--- config.mk ---
export PLATFORM = ihp-sg13g2
export DESIGN_NAME = mmio_uart_responder
export DESIGN_NICKNAME = d
export VERILOG_FILES = /design/src/rtl/mmio_uart_pkg.sv /design/src/rtl/uart_fifo.sv /design/src/rtl/mmio_uart_responder.sv
export SDC_FILE = /design/constraint.sdc
export NUM_CORES = 1
export LEC_CHECK = 0
export BUFFER_PORTS_ARGS = -buffer_cell sg13g2_buf_1
export CORE_UTILIZATION = 55
export CTS_CLUSTER_DIAMETER = 60
export DETAILED_ROUTE_END_ITERATION = 8
export GPL_TIMING_DRIVEN = 0
export HOLD_SLACK_MARGIN = 0.1
export PLACE_DENSITY = 0.74
export REMOVE_ABC_BUFFERS = 1
export SLEW_MARGIN = 30
export SYNTH_ARGS = -nofsm -noshare
export SYNTH_HDL_FRONTEND = slang
export SYNTH_SLANG_ARGS = --single-unit
--- constraint.sdc ---
create_clock -name clk -period 2.12 [get_ports clk]
set_input_delay 0.424 -clock clk [delete_from_list [all_inputs] [get_ports clk]]
set_output_delay 0.424 -clock clk [all_outputs]
set_load 0.1 [all_outputs]
--- src/rtl/mmio_uart_pkg.sv ---
// Shared definitions for the MMIO UART responder: register offsets, STATUS bit
// positions, shifter state encoding and oversampling constants.
package mmio_uart_pkg;

    localparam int unsigned ADDR_W     = 3;
    localparam int unsigned DATA_W     = 8;
    localparam int unsigned DIV_W      = 16;
    localparam int unsigned OVERSAMPLE = 16;
    localparam int unsigned OS_W       = $clog2(OVERSAMPLE);

    // Register offsets
    localparam logic [ADDR_W-1:0] UART_DATA   = 3'd0;
    localparam logic [ADDR_W-1:0] UART_STATUS = 3'd1;
    localparam logic [ADDR_W-1:0] UART_DIV_LO = 3'd2;
    localparam logic [ADDR_W-1:0] UART_DIV_HI = 3'd3;
    localparam logic [ADDR_W-1:0] UART_CTRL   = 3'd4;
    localparam logic [ADDR_W-1:0] UART_RX_CNT = 3'd5;
    localparam logic [ADDR_W-1:0] UART_TX_CNT = 3'd6;

    // STATUS bit positions
    localparam int unsigned ST_RX_AVAIL  = 0;
    localparam int unsigned ST_RX_FULL   = 1;
    localparam int unsigned ST_TX_EMPTY  = 2;
    localparam int unsigned ST_TX_FULL   = 3;
    localparam int unsigned ST_TX_BUSY   = 4;
    localparam int unsigned ST_FRAME_ERR = 5;
    localparam int unsigned ST_TX_OVF    = 6;
    localparam int unsigned ST_RX_OVF    = 7;

    typedef enum logic [1:0] {
        IDLE,
        START,
        DATA,
        STOP
    } uart_state_e;

endpackage

--- src/rtl/uart_fifo.sv ---
// Synchronous FIFO with a combinational head. A push into a full FIFO is only
// accepted when a pop happens in the same clk; a pop from an empty FIFO is ignored.
module uart_fifo #(
    parameter int unsigned WIDTH = 8,
    parameter int unsigned DEPTH = 16
) (
    input  logic                         clk,
    input  logic                         rst,
    input  logic                         push,
    input  logic                         pop,
    input  logic [WIDTH-1:0]             din,
    output logic                         full,
    output logic                         empty,
    output logic [$clog2(DEPTH+1)-1:0]   count,
    output logic [WIDTH-1:0]             head
);

    localparam int unsigned AW = $clog2(DEPTH);
    localparam int unsigned CW = $clog2(DEPTH + 1);

    logic [WIDTH-1:0] mem [DEPTH];
    logic [AW-1:0]    wr_ptr;
    logic [AW-1:0]    rd_ptr;
    logic             do_push;
    logic             do_pop;

    assign empty   = (count == '0);
    assign full    = (count == CW'(DEPTH));
    assign do_pop  = pop & ~empty;
    assign do_push = push & (~full | do_pop);
    assign head    = mem[rd_ptr];

    // Pointer and occupancy tracking
    always_ff @(posedge clk) begin
        if (rst) begin
            wr_ptr <= '0;
            rd_ptr <= '0;
            count  <= '0;
        end else begin
            if (do_push) wr_ptr <= wr_ptr + AW'(1);
            if (do_pop)  rd_ptr <= rd_ptr + AW'(1);
            if (do_push && !do_pop)      count <= count + CW'(1);
            else if (do_pop && !do_push) count <= count - CW'(1);
        end
    end

    // Storage array, no reset needed
    always_ff @(posedge clk) begin
        if (do_push) mem[wr_ptr] <= din;
    end

endmodule

--- src/rtl/mmio_uart_responder.sv ---
// MMIO UART responder: register file, TX/RX FIFOs, baud tick generator and
// 8N1 serial shifters. Optional internal loopback under UART_LOOPBACK_EN.
module mmio_uart_responder
    import mmio_uart_pkg::*;
#(
    parameter int unsigned       FIFO_DEPTH  = 16,
    parameter logic [DIV_W-1:0]  DEFAULT_DIV = 16'd53
) (
    input  logic              clk,
    input  logic              rst,
    input  logic              tx_wen,
    input  logic              rx_ren,
    input  logic [ADDR_W-1:0] uart_addr,
    input  logic [DATA_W-1:0] uart_din,
    output logic [DATA_W-1:0] uart_dout,
    input  logic              uart_rx_i,
    output logic              uart_tx_o
);

    localparam int unsigned CNT_W = $clog2(FIFO_DEPTH + 1);
    localparam logic [OS_W-1:0] OS_LAST = OS_W'(OVERSAMPLE - 1);
    localparam logic [OS_W-1:0] OS_HALF = OS_W'(OVERSAMPLE / 2 - 1);

    // Configuration and sticky status
    logic [7:0]       div_lo, div_hi;
    logic             tx_en, rx_en, loopback;
    logic             rx_ovf, tx_ovf, frame_err;
    logic [DIV_W-1:0] tick_cnt;
    logic             tick;

    // FIFO interfaces
    logic             tx_push, tx_pop_c, tx_full, tx_empty;
    logic [CNT_W-1:0] tx_count;
    logic [7:0]       tx_head;
    logic             rx_pop, rx_push_c, rx_full, rx_empty;
    logic [CNT_W-1:0] rx_count;
    logic [7:0]       rx_head;

    // Shifters
    uart_state_e      tx_state, rx_state;
    logic [OS_W-1:0]  tx_os, rx_os;
    logic [2:0]       tx_bit, rx_bit;
    logic [7:0]       tx_shift, rx_shift;
    logic             tx_line;
    logic             rx_src, rx_meta, rx_sync, rx_prev;
    logic             rx_stop_c;

    logic             div_wr;
    logic [2:0]       st_clr;
    logic [7:0]       status;

    assign tx_push  = tx_wen & (uart_addr == UART_DATA);
    assign rx_pop   = rx_ren & (uart_addr == UART_DATA);
    assign tx_pop_c = (tx_state == IDLE) & tx_en & ~tx_empty;
    assign div_wr   = tx_wen & ((uart_addr == UART_DIV_LO) | (uart_addr == UART_DIV_HI));
    assign st_clr   = (tx_wen && uart_addr == UART_STATUS) ? uart_din[7:5] : 3'b000;
    assign tick     = (tick_cnt == {div_hi, div_lo});

    assign rx_stop_c = (rx_state == STOP) & tick & (rx_os == OS_LAST);
    assign rx_push_c = rx_stop_c & rx_sync;

    uart_fifo #(.WIDTH(8), .DEPTH(FIFO_DEPTH)) u_tx_fifo (
        .clk   (clk),
        .rst   (rst),
        .push  (tx_push),
        .pop   (tx_pop_c),
        .din   (uart_din),
        .full  (tx_full),
        .empty (tx_empty),
        .count (tx_count),
        .head  (tx_head)
    );

    uart_fifo #(.WIDTH(8), .DEPTH(FIFO_DEPTH)) u_rx_fifo (
        .clk   (clk),
        .rst   (rst),
        .push  (rx_push_c),
        .pop   (rx_pop),
        .din   (rx_shift),
        .full  (rx_full),
        .empty (rx_empty),
        .count (rx_count),
        .head  (rx_head)
    );

    // Divisor and enable registers
    always_ff @(posedge clk) begin
        if (rst) begin
            div_lo <= DEFAULT_DIV[7:0];
            div_hi <= DEFAULT_DIV[15:8];
            tx_en  <= 1'b1;
            rx_en  <= 1'b1;
        end else if (tx_wen) begin
            case (uart_addr)
                UART_DIV_LO: div_lo <= uart_din;
                UART_DIV_HI: div_hi <= uart_din;
                UART_CTRL: begin
                    tx_en <= uart_din[0];
                    rx_en <= uart_din[1];
                end
                default: ;
            endcase
        end
    end

`ifdef UART_LOOPBACK_EN
    // Loopback control bit
    always_ff @(posedge clk) begin
        if (rst) loopback <= 1'b0;
        else if (tx_wen && uart_addr == UART_CTRL) loopback <= uart_din[2];
    end
    assign rx_src = loopback ? tx_line : uart_rx_i;
`else
    assign loopback = 1'b0;
    assign rx_src   = uart_rx_i;
`endif

    // Sticky error flags; a set in the same clk as a clear wins
    always_ff @(posedge clk) begin
        if (rst) begin
            rx_ovf    <= 1'b0;
            tx_ovf    <= 1'b0;
            frame_err <= 1'b0;
        end else begin
            rx_ovf    <= (rx_ovf & ~st_clr[2]) | (rx_push_c & rx_full & ~rx_pop);
            tx_ovf    <= (tx_ovf & ~st_clr[1]) | (tx_push & tx_full & ~tx_pop_c);
            frame_err <= (frame_err & ~st_clr[0]) | (rx_stop_c & ~rx_sync);
        end
    end

    // Oversample tick: counts 0..DIV, restarted by any divisor write
    always_ff @(posedge clk) begin
        if (rst || div_wr) tick_cnt <= '0;
        else if (tick)     tick_cnt <= '0;
        else               tick_cnt <= tick_cnt + DIV_W'(1);
    end

    // TX shifter: start, 8 data bits LSB first, stop; 16 ticks per bit
    always_ff @(posedge clk) begin
        if (rst) begin
            tx_state <= IDLE;
            tx_os    <= '0;
            tx_bit   <= '0;
            tx_shift <= '0;
            tx_line  <= 1'b1;
        end else begin
            case (tx_state)
                IDLE: begin
                    tx_line <= 1'b1;
                    if (tx_pop_c) begin
                        tx_shift <= tx_head;
                        tx_os    <= '0;
                        tx_line  <= 1'b0;
                        tx_state <= START;
                    end
                end
                START: if (tick) begin
                    if (tx_os == OS_LAST) begin
                        tx_os    <= '0;
                        tx_bit   <= '0;
                        tx_line  <= tx_shift[0];
                        tx_state <= DATA;
                    end else begin
                        tx_os <= tx_os + OS_W'(1);
                    end
                end
                DATA: if (tick) begin
                    if (tx_os == OS_LAST) begin
                        tx_os <= '0;
                        if (tx_bit == 3'd7) begin
                            tx_line  <= 1'b1;
                            tx_state <= STOP;
                        end else begin
                            tx_bit   <= tx_bit + 3'd1;
                            tx_shift <= {1'b0, tx_shift[7:1]};
                            tx_line  <= tx_shift[1];
                        end
                    end else begin
                        tx_os <= tx_os + OS_W'(1);
                    end
                end
                STOP: if (tick) begin
                    if (tx_os == OS_LAST) begin
                        tx_os    <= '0;
                        tx_state <= IDLE;
                    end else begin
                        tx_os <= tx_os + OS_W'(1);
                    end
                end
                default: tx_state <= IDLE;
            endcase
        end
    end

    // Serial output register; held idle while looped back
    always_ff @(posedge clk) begin
        if (rst) uart_tx_o <= 1'b1;
        else     uart_tx_o <= tx_line | loopback;
    end

    // Two-stage synchroniser plus edge-detect history
    always_ff @(posedge clk) begin
        if (rst) begin
            rx_meta <= 1'b1;
            rx_sync <= 1'b1;
            rx_prev <= 1'b1;
        end else begin
            rx_meta <= rx_src;
            rx_sync <= rx_meta;
            rx_prev <= rx_sync;
        end
    end

    // RX shifter: mid-start qualify, mid-bit data samples, stop check
    always_ff @(posedge clk) begin
        if (rst) begin
            rx_state <= IDLE;
            rx_os    <= '0;
            rx_bit   <= '0;
            rx_shift <= '0;
        end else begin
            case (rx_state)
                IDLE: if (rx_en && rx_prev && !rx_sync) begin
                    rx_os    <= '0;
                    rx_state <= START;
                end
                START: if (tick) begin
                    if (rx_os == OS_HALF) begin
                        rx_os    <= '0;
                        rx_bit   <= '0;
                        rx_state <= rx_sync ? IDLE : DATA;
                    end else begin
                        rx_os <= rx_os + OS_W'(1);
                    end
                end
                DATA: if (tick) begin
                    if (rx_os == OS_LAST) begin
                        rx_os    <= '0;
                        rx_shift <= {rx_sync, rx_shift[7:1]};
                        if (rx_bit == 3'd7) rx_state <= STOP;
                        else                rx_bit   <= rx_bit + 3'd1;
                    end else begin
                        rx_os <= rx_os + OS_W'(1);
                    end
                end
                STOP: if (tick) begin
                    if (rx_os == OS_LAST) begin
                        rx_os    <= '0;
                        rx_state <= IDLE;
                    end else begin
                        rx_os <= rx_os + OS_W'(1);
                    end
                end
                default: rx_state <= IDLE;
            endcase
        end
    end

    // STATUS assembly
    always_comb begin
        status               = '0;
        status[ST_RX_AVAIL]  = ~rx_empty;
        status[ST_RX_FULL]   = rx_full;
        status[ST_TX_EMPTY]  = tx_empty;
        status[ST_TX_FULL]   = tx_full;
        status[ST_TX_BUSY]   = (tx_state != IDLE);
        status[ST_FRAME_ERR] = frame_err;
        status[ST_TX_OVF]    = tx_ovf;
        status[ST_RX_OVF]    = rx_ovf;
    end

    // Combinational read mux
    always_comb begin
        uart_dout = '0;
        case (uart_addr)
            UART_DATA:   uart_dout = rx_empty ? 8'h00 : rx_head;
            UART_STATUS: uart_dout = status;
            UART_DIV_LO: uart_dout = div_lo;
            UART_DIV_HI: uart_dout = div_hi;
            UART_CTRL:   uart_dout = {5'b0, loopback, rx_en, tx_en};
            UART_RX_CNT: uart_dout = 8'(rx_count);
            UART_TX_CNT: uart_dout = 8'(tx_count);
            default:     uart_dout = '0;
        endcase
    end

endmodule

==> results.toml, run 1 <==
[yosys]
synth-seq-area-share = 0.534
synth_warnings = 1
netlist_top_cells_area = "dfrbpq_1 (53%), mux2_1 (15%), mux4_1 (8.3%)"
synth.distinct_cells = 41
netlist_area_mm2 = 0.0336
syn_avg_cell_area_um2 = 22.7
ys_top_cells_by_count = "dfrbpq_1 (366), mux2_1 (279), nor2_1 (92), nand2_1 (85), buf_1 (77)"
synth-seq-cells = 366
synth_top_area_share = 0.534
synthMostInstantiatedCell = "dfrbpq_1"
synth_ff_type = "dfrbpq_1"
synthesis.instances = 1480
yosys.area.top_type = "dfrbpq_1"

[sta]
hold_ws_ps = 249
drv_fanout = 0
finalCritPeriodShare = 0.977
setup_ws_ps = 47.7
drv_slew = 0
max_freq_mhz = 483
skew_ps = 14.6
min_period_ps = 2070
hold_viol = 0
setup_violations = 0
timing.setup.tns_ps = 0
relSlewSlack = 0.769
worstMarginPinSlew_ps = 578
rsz0062_at_grt = "true"

[worst_setup_path]
path_buf_inv = 4
cp_common_cell = "buf_1"
slowest_stage = "nor3_2"
critical_path.startpoint_type = "input pin"
crit_type = "in -> reg"
cp_max_fo = 8
cp-end-kind = "flip-flop"
cp_data_required_time_ps = 2340
cpPeakStageDelay_ps = 390
worstPathCellList = "buf_1 > buf_1 > buf_2 > nor2b_1 > buf_1 > nand2_1 > a21oi_2 > nand2_1 > nor3_2 > mux2_1"
cp.arrival_ps = 2290
cpLargestDelayFamily = "simple AND/OR/NAND/NOR gates"

[grt]
grt_first_pass_wirelength_mm = 91.5
grt_pass1_vias = 12400
grt_max_degree = 9
grt-ovfl-total = 0
grtUsageTotal = 0.0983
antenna_found_initial = 0

[clocking]
cts_tree = "done"
worstSkewPairLatency_ps = 340
cts.sinks = 366
cts-buffers-inserted = 58
root_buffer = "buf_8"
clk_pin_slew_ps = 30
cts_hold_buf = 0
cts_max_path_buffers = 3
cts_max_level = 3

[power_and_ir_drop]
p_total_mw = 17.8
leakage_nw = 1620
power.density_mw_per_mm2 = 455
ir_worst_vdd_uv = 13400

[finish]
final_cells = 1925
num_antenna_cells = 0
area_growth_pct = 16.6
final_layout_size_suffix_gt1_frac = 0.102
finalCoreUtilization = 0.646
final_area_mm2 = 0.0392
nets = 1925

[detailed_routing]
routedWlPerCell_um = 31.5
drc_errors = 0
firstDrtPassIters = 5
ant_nets = 0
via_count = 11900
drtIter0Drc = 749
routed_wl_mm = 60.6
viasPerCell = 6.18

[placement]
portBuffers = 24
placed_cells = 1799
place_ws_ps = -869
place_congestion = 0.443
placedInstanceArea_mm2 = 0.0350
hpwl_mm = 43.8

[die]
ios = 25
die_w_um = 282
row_count = 65
nWellTaps = 0
fp.dieArea_mm2 = 0.0796
start_util = 0.554
die_h_um = 282
coreArea_mm2 = 0.0606

[run_status]
run_status = "finished, final reports clean"

[flow_run]
maxCapViolations = 0

[hold_path]
hold_path_class = "in -> reg"
==> registers in the layout, indices dropped and copies added (netlist names), 2 cells and up, named ones only <==
| signal | cells |
|---|---|
| rx_os | 4 |
| rx_state | 2 |
| tx_state | 2 |
| u_tx_fifo.wr_ptr | 4 |
| u_rx_fifo.mem | 128 |
| u_rx_fifo.count | 5 |
| u_rx_fifo.wr_ptr | 4 |
| u_tx_fifo.rd_ptr | 4 |
| div_lo | 8 |
| u_tx_fifo.count | 5 |
| u_rx_fifo.rd_ptr | 4 |
| rx_bit | 3 |
| tx_bit | 3 |
| u_tx_fifo.mem | 128 |
| rx_shift | 8 |
| div_hi | 8 |
| tx_os | 4 |
| tx_shift | 8 |
| tick_cnt | 16 |
==> path summary, 6_finish.rpt <==
kind                 from                   to  slack, ps  cells past startpoint
max          uart_addr[2]  u_tx_fifo.mem[5][7]         50                     10
min             uart_rx_i              rx_meta        250                      2
max reg2reg  tick_cnt[11]  u_rx_fifo.mem[2][0]        120                     11
min reg2reg       rx_meta              rx_sync        300                      1
==> per-layer routing <==
metal | up-vias | GRT usage | wire [um]
Metal5 | - | 0 | 35
Metal4 | 5 | 0.00427 | 1970
Metal3 | 272 | 0.146 | 25000
Metal2 | 5552 | 0.254 | 33600
Metal1 | 6069 | - | -
==> timing repair <==
action                     4_1_cts  5_1_grt
cloned                           0        0
pin swaps                       20       19
setup buffers                   24       28
setup endpoints to repair      219      229
gates resized for setup         50       42
==> power by group <==
group / internal, mW / total (mW) / switching (mW)
clock: 4.27 / 6.41 / 2.13
sequential: 9.66 / 9.79 / 0.131
combinational: 0.809 / 1.64 / 0.832
total: 14.7 / 17.8 / 3.10
==> final cells by class <==
class / instances / area (um^2)
Tie cell: 366 / 2660
Clock inverter: 9 / 59.9
Timing Repair Buffer: 188 / 2130
Clock buffer: 67 / 2840
Multi-Input combinational cell: 910 / 13400
Inverter: 19 / 112
Sequential cell: 366 / 17900
Fill cell: 2676 / 21500
==> kinds of logic (layout without fill, tap and decap cells) <==
group,Yosys count,in the layout,share of synthesized area
AND/OR/NAND/NOR,367,367,0.0999
AO/OA/AOI/OAI,139,139,0.0411
flip-flops,366,366,0.534
XOR/XNOR,52,52,0.0225
multiplexers,352,352,0.233
buffers and inverters,203,283,0.0691
other,1,366,0.000216
==> worst reg2reg max path, delay by kind of cell, from the launching register on <==
kind	cells	stage delay, ps
simple gates	4	690
buf+inv	5	680
flops	1	240
mux	1	140
xor+xnor	1	120
==> layout by cell type, fill, tap and decap left out, drive strengths merged <==
cell type  Yosys  routed
a21o           5       5
a21oi         59      59
a221oi         5       5
a22oi         32      32
and2          22      22
and3           6       6
and4           3       3
buf          176     255
dfrbpq       366     366
inv           19      28
mux2         279     279
mux4          73      73
nand2         87      87
nand2b        25      25
nand3         30      30
nand3b         5       5
nand4         12      12
nor2          98      98
nor2b         25      25
nor3          20      20
nor4          19      19
o21ai         38      38
or2            9       9
or3            1       1
or4            5       5
tiehi          1     366
xnor2         34      34
xor2          18      18
(Power assumes the default switching activity.)
==> inputs of run 2 (changes only) <==
--- a/config.mk
+++ b/config.mk
@@ -11,6 +11,7 @@
 export DETAILED_ROUTE_END_ITERATION = 8
 export GPL_TIMING_DRIVEN = 0
 export HOLD_SLACK_MARGIN = 0.1
+export MAX_ROUTING_LAYER = Metal4
 export PLACE_DENSITY = 0.74
 export REMOVE_ABC_BUFFERS = 1
 export SLEW_MARGIN = 30
==> run 2 against run 1 <==
  * Via count decreased by 0.42%
  * Routed wire length is essentially flat
  * Critical endpoint is now uart_dout[1]
  * Sequential cell count is the same
==> results.toml, run 2 (same netlist as run 1, synthesis figures left out) <==
[detailed_routing]
ant_nets = 0
via_count = 11800
routedWlPerCell_um = 31.5
metal4WireLength_mm = 2.19
drt-metal2-wl_mm = 33.5
drc_errors = 0
routed_wl_mm = 60.7
firstDrtPassIters = 5
wl_metal3_mm = 24.9
drtIter0Drc = 812
viasPerCell = 6.15

[sta]
finalCritPeriodShare = 0.966
relSlewSlack = 0.767
max_freq_mhz = 488
rsz0062_at_grt = "true"
drv_fanout = 0
skew_ps = 11.7
drv_slew = 0
timing.setup.tns_ps = 0
setup_violations = 0
hold_viol = 0
worstMarginPinSlew_ps = 583
min_period_ps = 2050

[clocking]
cts-buffers-inserted = 58
cts_hold_buf = 0
clk_pin_slew_ps = 30
cts_max_level = 3
cts_max_path_buffers = 3
root_buffer = "buf_8"
cts.sinks = 366
cts_tree = "done"
worstSkewPairLatency_ps = 340

[finish]
layout_common_cells = "tiehi (366), dfrbpq_1 (361), mux2_1 (279), buf_1 (123), nor2_1 (87)"
multi_input_area_mm2 = 0.0134
final_common_cell = "tiehi"
fill_cells = 2674
seq_area_mm2 = 0.0179
nets = 1925
num_antenna_cells = 0
final_cells = 1925
largestRegisters = "u_rx_fifo.mem: 128 flops, u_tx_fifo.mem: 128 flops, tick_cnt: 16 flops"
area_growth_pct = 16.6
final_layout_size_suffix_gt1_frac = 0.102

[placement]
hpwl_mm = 43.8
placed_cells = 1799
place_congestion = 0.543
portBuffers = 24

[die]
die_w_um = 282
ios = 25
nWellTaps = 0
row_count = 65
die_h_um = 282
start_util = 0.554
fp.dieArea_mm2 = 0.0796
coreArea_mm2 = 0.0606

[worst_setup_path]
slowest_stage = "o21ai_1"
cp.arrival_ps = 1620
startpoint = "u_rx_fifo.count[0]"
cpLargestDelayFamily = "compound AO/OA/AOI/OAI gates"
cp-end-kind = "output pin"
worstPathCellList = "buf_8 > nor4_2 > buf_2 > nand2_2 > o21ai_1 > a221oi_1 > o21ai_1 > buf_8"
path_depth = 8
reg2reg_depth = 11
cpPeakStageDelay_ps = 220
cp_data_required_time_ps = 1700
cp-endpoint = "uart_dout[1]"
critical_path.startpoint_type = "flip-flop"
r2r-start = "tick_cnt[11]"
cp_max_fo = 8
crit_type = "reg -> out"
rr_endpoint = "u_rx_fifo.mem[2][2]"
path_buf_inv = 3
r2r_slack_ps = 110

[power_and_ir_drop]
p_total_mw = 17.8
power.density_mw_per_mm2 = 455
ir_worst_vdd_uv = 13500
leakage_nw = 1620

[grt]
grt-ovfl-total = 0
grt_max_degree = 9
antenna_found_initial = 0
grtUsageTotal = 0.136
grt_first_pass_wirelength_mm = 91.6
grt_pass1_vias = 12500

[hold_path]
hold_start = "uart_rx_i"
hold_path_class = "in -> reg"

[run_status]
run_status = "finished, final reports clean"

[flow_run]
maxCapViolations = 0
run 2: layout make-up:
type                       count  area share
clock inverter                 9     0.00153
clock buffer                  67      0.0726
tie                          366      0.0678
timing repair buffer         188      0.0543
sequential                   366       0.458
multi-input combinational    910       0.343
inverter                      19     0.00287
run 2: worst min path at each step:
| stage | cells past startpoint | slack (ps) | to |
|---|---|---|---|
| floorplan | 1 | 270 | rx_sync |
| global placement | 1 | 300 | rx_sync |
| detailed placement | 1 | 300 | rx_sync |
| CTS | 2 | 220 | rx_meta |
| global route | 2 | 210 | rx_meta |
| finish | 2 | 250 | rx_meta |
run 2: routing by layer:
metal   vias to the layer above  track usage  share of wire
Metal1                     6065            -              -
Metal2                     5477        0.254           0.55
Metal3                      306        0.146           0.41
Metal4                        0      0.00427          0.036
Metal5                        -            -              0
run 2: worst register-to-register path, delay by kind of cell (launching register included):
| family | cells | stage delay [ps] |
|---|---|---|
| XOR/XNOR | 1 | 120 |
| buffers and inverters | 5 | 680 |
| flip-flops | 1 | 250 |
| multiplexers | 1 | 140 |
| AND/OR/NAND/NOR | 4 | 690 |
run 2: what timing repair did:
item                       4_1_cts  5_1_grt
pin swaps                       20       19
setup endpoints to repair      219      229
setup buffers                   24       28
hold endpoints to repair         0        0
resized for setup               50       42
run 2: report_power, final:
part / switching (mW) / internal [mW]
Combinational: 0.830 / 0.809
Clock: 2.13 / 4.27
Sequential: 0.132 / 9.66
Total: 3.09 / 14.7
run 2: through the flow:
stage / cell area (um^2) / utilization / hold WS (ps) / worst slack (ps)
floorplan: 34000 / - / 266 / -558
global placement: 34200 / 0.564 / 298 / -1130
detailed placement: 35000 / 0.578 / 301 / -869
CTS: 38500 / 0.636 / 217 / -140
global route: 39200 / 0.646 / 205 / -32.8
finish: 39200 / 0.646 / 249 / 71.2
==> inputs of run 3 (changes only) <==
--- a/config.mk
+++ b/config.mk
@@ -6,13 +6,12 @@
 export NUM_CORES = 1
 export LEC_CHECK = 0
 export BUFFER_PORTS_ARGS = -buffer_cell sg13g2_buf_1
-export CORE_UTILIZATION = 55
+export CORE_UTILIZATION = 35
 export CTS_CLUSTER_DIAMETER = 60
 export DETAILED_ROUTE_END_ITERATION = 8
 export GPL_TIMING_DRIVEN = 0
 export HOLD_SLACK_MARGIN = 0.1
 export MAX_ROUTING_LAYER = Metal4
-export PLACE_DENSITY = 0.74
 export REMOVE_ABC_BUFFERS = 1
 export SLEW_MARGIN = 30
 export SYNTH_ARGS = -nofsm -noshare
==> run 3 against run 2 <==
  * Routed wire length up 1.4%
  * Cell count is 0.21% lower
  * Register-to-register slack worse by 60 ps
  * Via count down 1.9%
  * Global-route usage down 4.3 points
  * Highest routed layer unchanged
  * Critical path type is now reg -> reg
  * Core utilization down 23 points
  * Clock skew shrank 2.2 ps
==> results.toml, run 3 (same netlist as run 1, synthesis figures left out) <==
[sta]
worstMarginPinSlew_ps = 653
drv_slew = 0
min_period_ps = 2070
skew_ps = 9.55
finalCritPeriodShare = 0.978
hold_ws_ps = 277
hold_viol = 0
max_freq_mhz = 482
setup_violations = 0
relSlewSlack = 0.740
drv_fanout = 0

[detailed_routing]
drtIter0Drc = 611
viasPerCell = 6.05
metal4WireLength_um = 905
ant_nets = 0
firstDrtPassIters = 5
drt-metal2-wl_mm = 33.3
routedWlPerCell_um = 32.0
drc_errors = 0
wl_metal3_mm = 27.3
routed_wl_mm = 61.5
via_count = 11600

[worst_setup_path]
worstPathCellList = "xnor2_1 > nand4_1 > or4_1 > buf_1 > buf_1 > buf_2 > or4_1 > nor2_2 > buf_2 > mux2_1"
crit_type = "reg -> reg"
cp.arrival_ps = 2250
slowest_stage = "or4_1"
cp_data_required_time_ps = 2290
cp_max_fo = 8
cp-end-kind = "flip-flop"
cpPeakStageDelay_ps = 250
critical_path.startpoint_type = "flip-flop"

[power_and_ir_drop]
leakage_nw = 3720
ir_worst_vdd_uv = 10400
swShare = 0.175
power_frac_comb = 0.089
pwr-share-seq = 0.530
p_total_mw = 18.5
clkPwrFrac = 0.382
power.density_mw_per_mm2 = 470
p_int_mw = 15.2
power.switching_mw = 3.23

[placement]
portBuffers = 24
place_congestion = 0.552
hpwl_mm = 43.4
placed_cells = 1799

[die]
ios = 25
fp.dieArea_mm2 = 0.119
row_count = 81
die_h_um = 345
start_util = 0.355
nWellTaps = 0
coreArea_mm2 = 0.0946
die_w_um = 345

[clocking]
worstSkewPairLatency_ps = 300
cts_max_path_buffers = 3
cts_tree = "done"
cts.sinks = 366
cts_hold_buf = 0
root_buffer = "buf_16"
clk_pin_slew_ps = 30
cts_max_level = 3
cts-buffers-inserted = 61

[finish]
num_antenna_cells = 0
final_common_cell = "tiehi"
area_growth_pct = 17.0
layout_common_cells = "tiehi (366), dfrbpq_1 (361), mux2_1 (279), buf_1 (120), nor2_1 (87)"
final_layout_size_suffix_gt1_frac = 0.0999
final_cells = 1921
nets = 1916
largestRegisters = "u_rx_fifo.mem: 128 flops, u_tx_fifo.mem: 128 flops, tick_cnt: 16 flops"

[run_status]
run_status = "finished, final reports clean"

[grt]
grt_pass1_vias = 12300
grt_first_pass_wirelength_mm = 92.9
grt_max_degree = 9
grtUsageTotal = 0.0932
grt-ovfl-total = 0
antenna_found_initial = 0

[hold_path]
hold_path_class = "reg -> reg"

[flow_run]
maxCapViolations = 0
## run 3: what timing repair did
item	CTS	global route
pin swaps	19	10
resized for setup	67	26
setup endpoints to repair	254	141
setup buffers	26	14
## run 3: final timing paths
kind,slack [ps],startpoint,end,cells after the start
max reg2reg,50,div_lo[7],u_rx_fifo.mem[11][1],10
min,280,rx_meta,rx_sync,1
max,50,div_lo[7],u_rx_fifo.mem[11][1],10
min reg2reg,280,rx_meta,rx_sync,1
## run 3: power by group through the flow
stage          clock [mW]  combinational, mW  sequential [mW]
5_1_grt              7.38               1.77             9.81
2_1_floorplan           0               1.16             9.90
3_3_place_gp            0               1.47             9.96
4_1_cts              7.12               1.61             9.79
6_report             7.06               1.64             9.79
3_5_place_dp            0               1.58             9.86
## run 3: worst max-delay path, delay by kind of cell, from the launching register on
kind                      cells  cell delay [ps]
DFF                           1              230
xor gates and xnor gates      1              130
muxes                         1              170
buffers and inverters         4              600
and+or+nand+nor               4              820
## run 3: stage by stage
stage                     setup TNS [ps]   util  setup slack [ps]  cell area [um^2]
final                                  0  0.415              46.6             39300
after global routing               -1270  0.415             -65.5             39300
after CTS                              0  0.412              1.94             39000
after detailed placement         -168110  0.370             -1040             35000
after global placement           -211000  0.361             -1270             34200
after floorplan                    -3260      -              -558             34000
## run 3: routing by layer
| layer | GRT usage | vias up | part of all wire |
|---|---|---|---|
| Metal2 | 0.165 | 5392 | 0.54 |
| Metal3 | 0.110 | 179 | 0.44 |
| Metal5 | - | - | 0 |
| Metal4 | 0.000248 | 0 | 0.015 |
| Metal1 | - | 6051 | - |
## run 3: layout make-up
cell class / count / area, um^2
fill: 5460 / 55300
sequential: 366 / 17900
multi-input combinational: 910 / 13400
clock buffer: 72 / 3160
tie: 366 / 2660
timing repair buffer: 176 / 1940
inverter: 19 / 109
clock inverter: 12 / 85.3
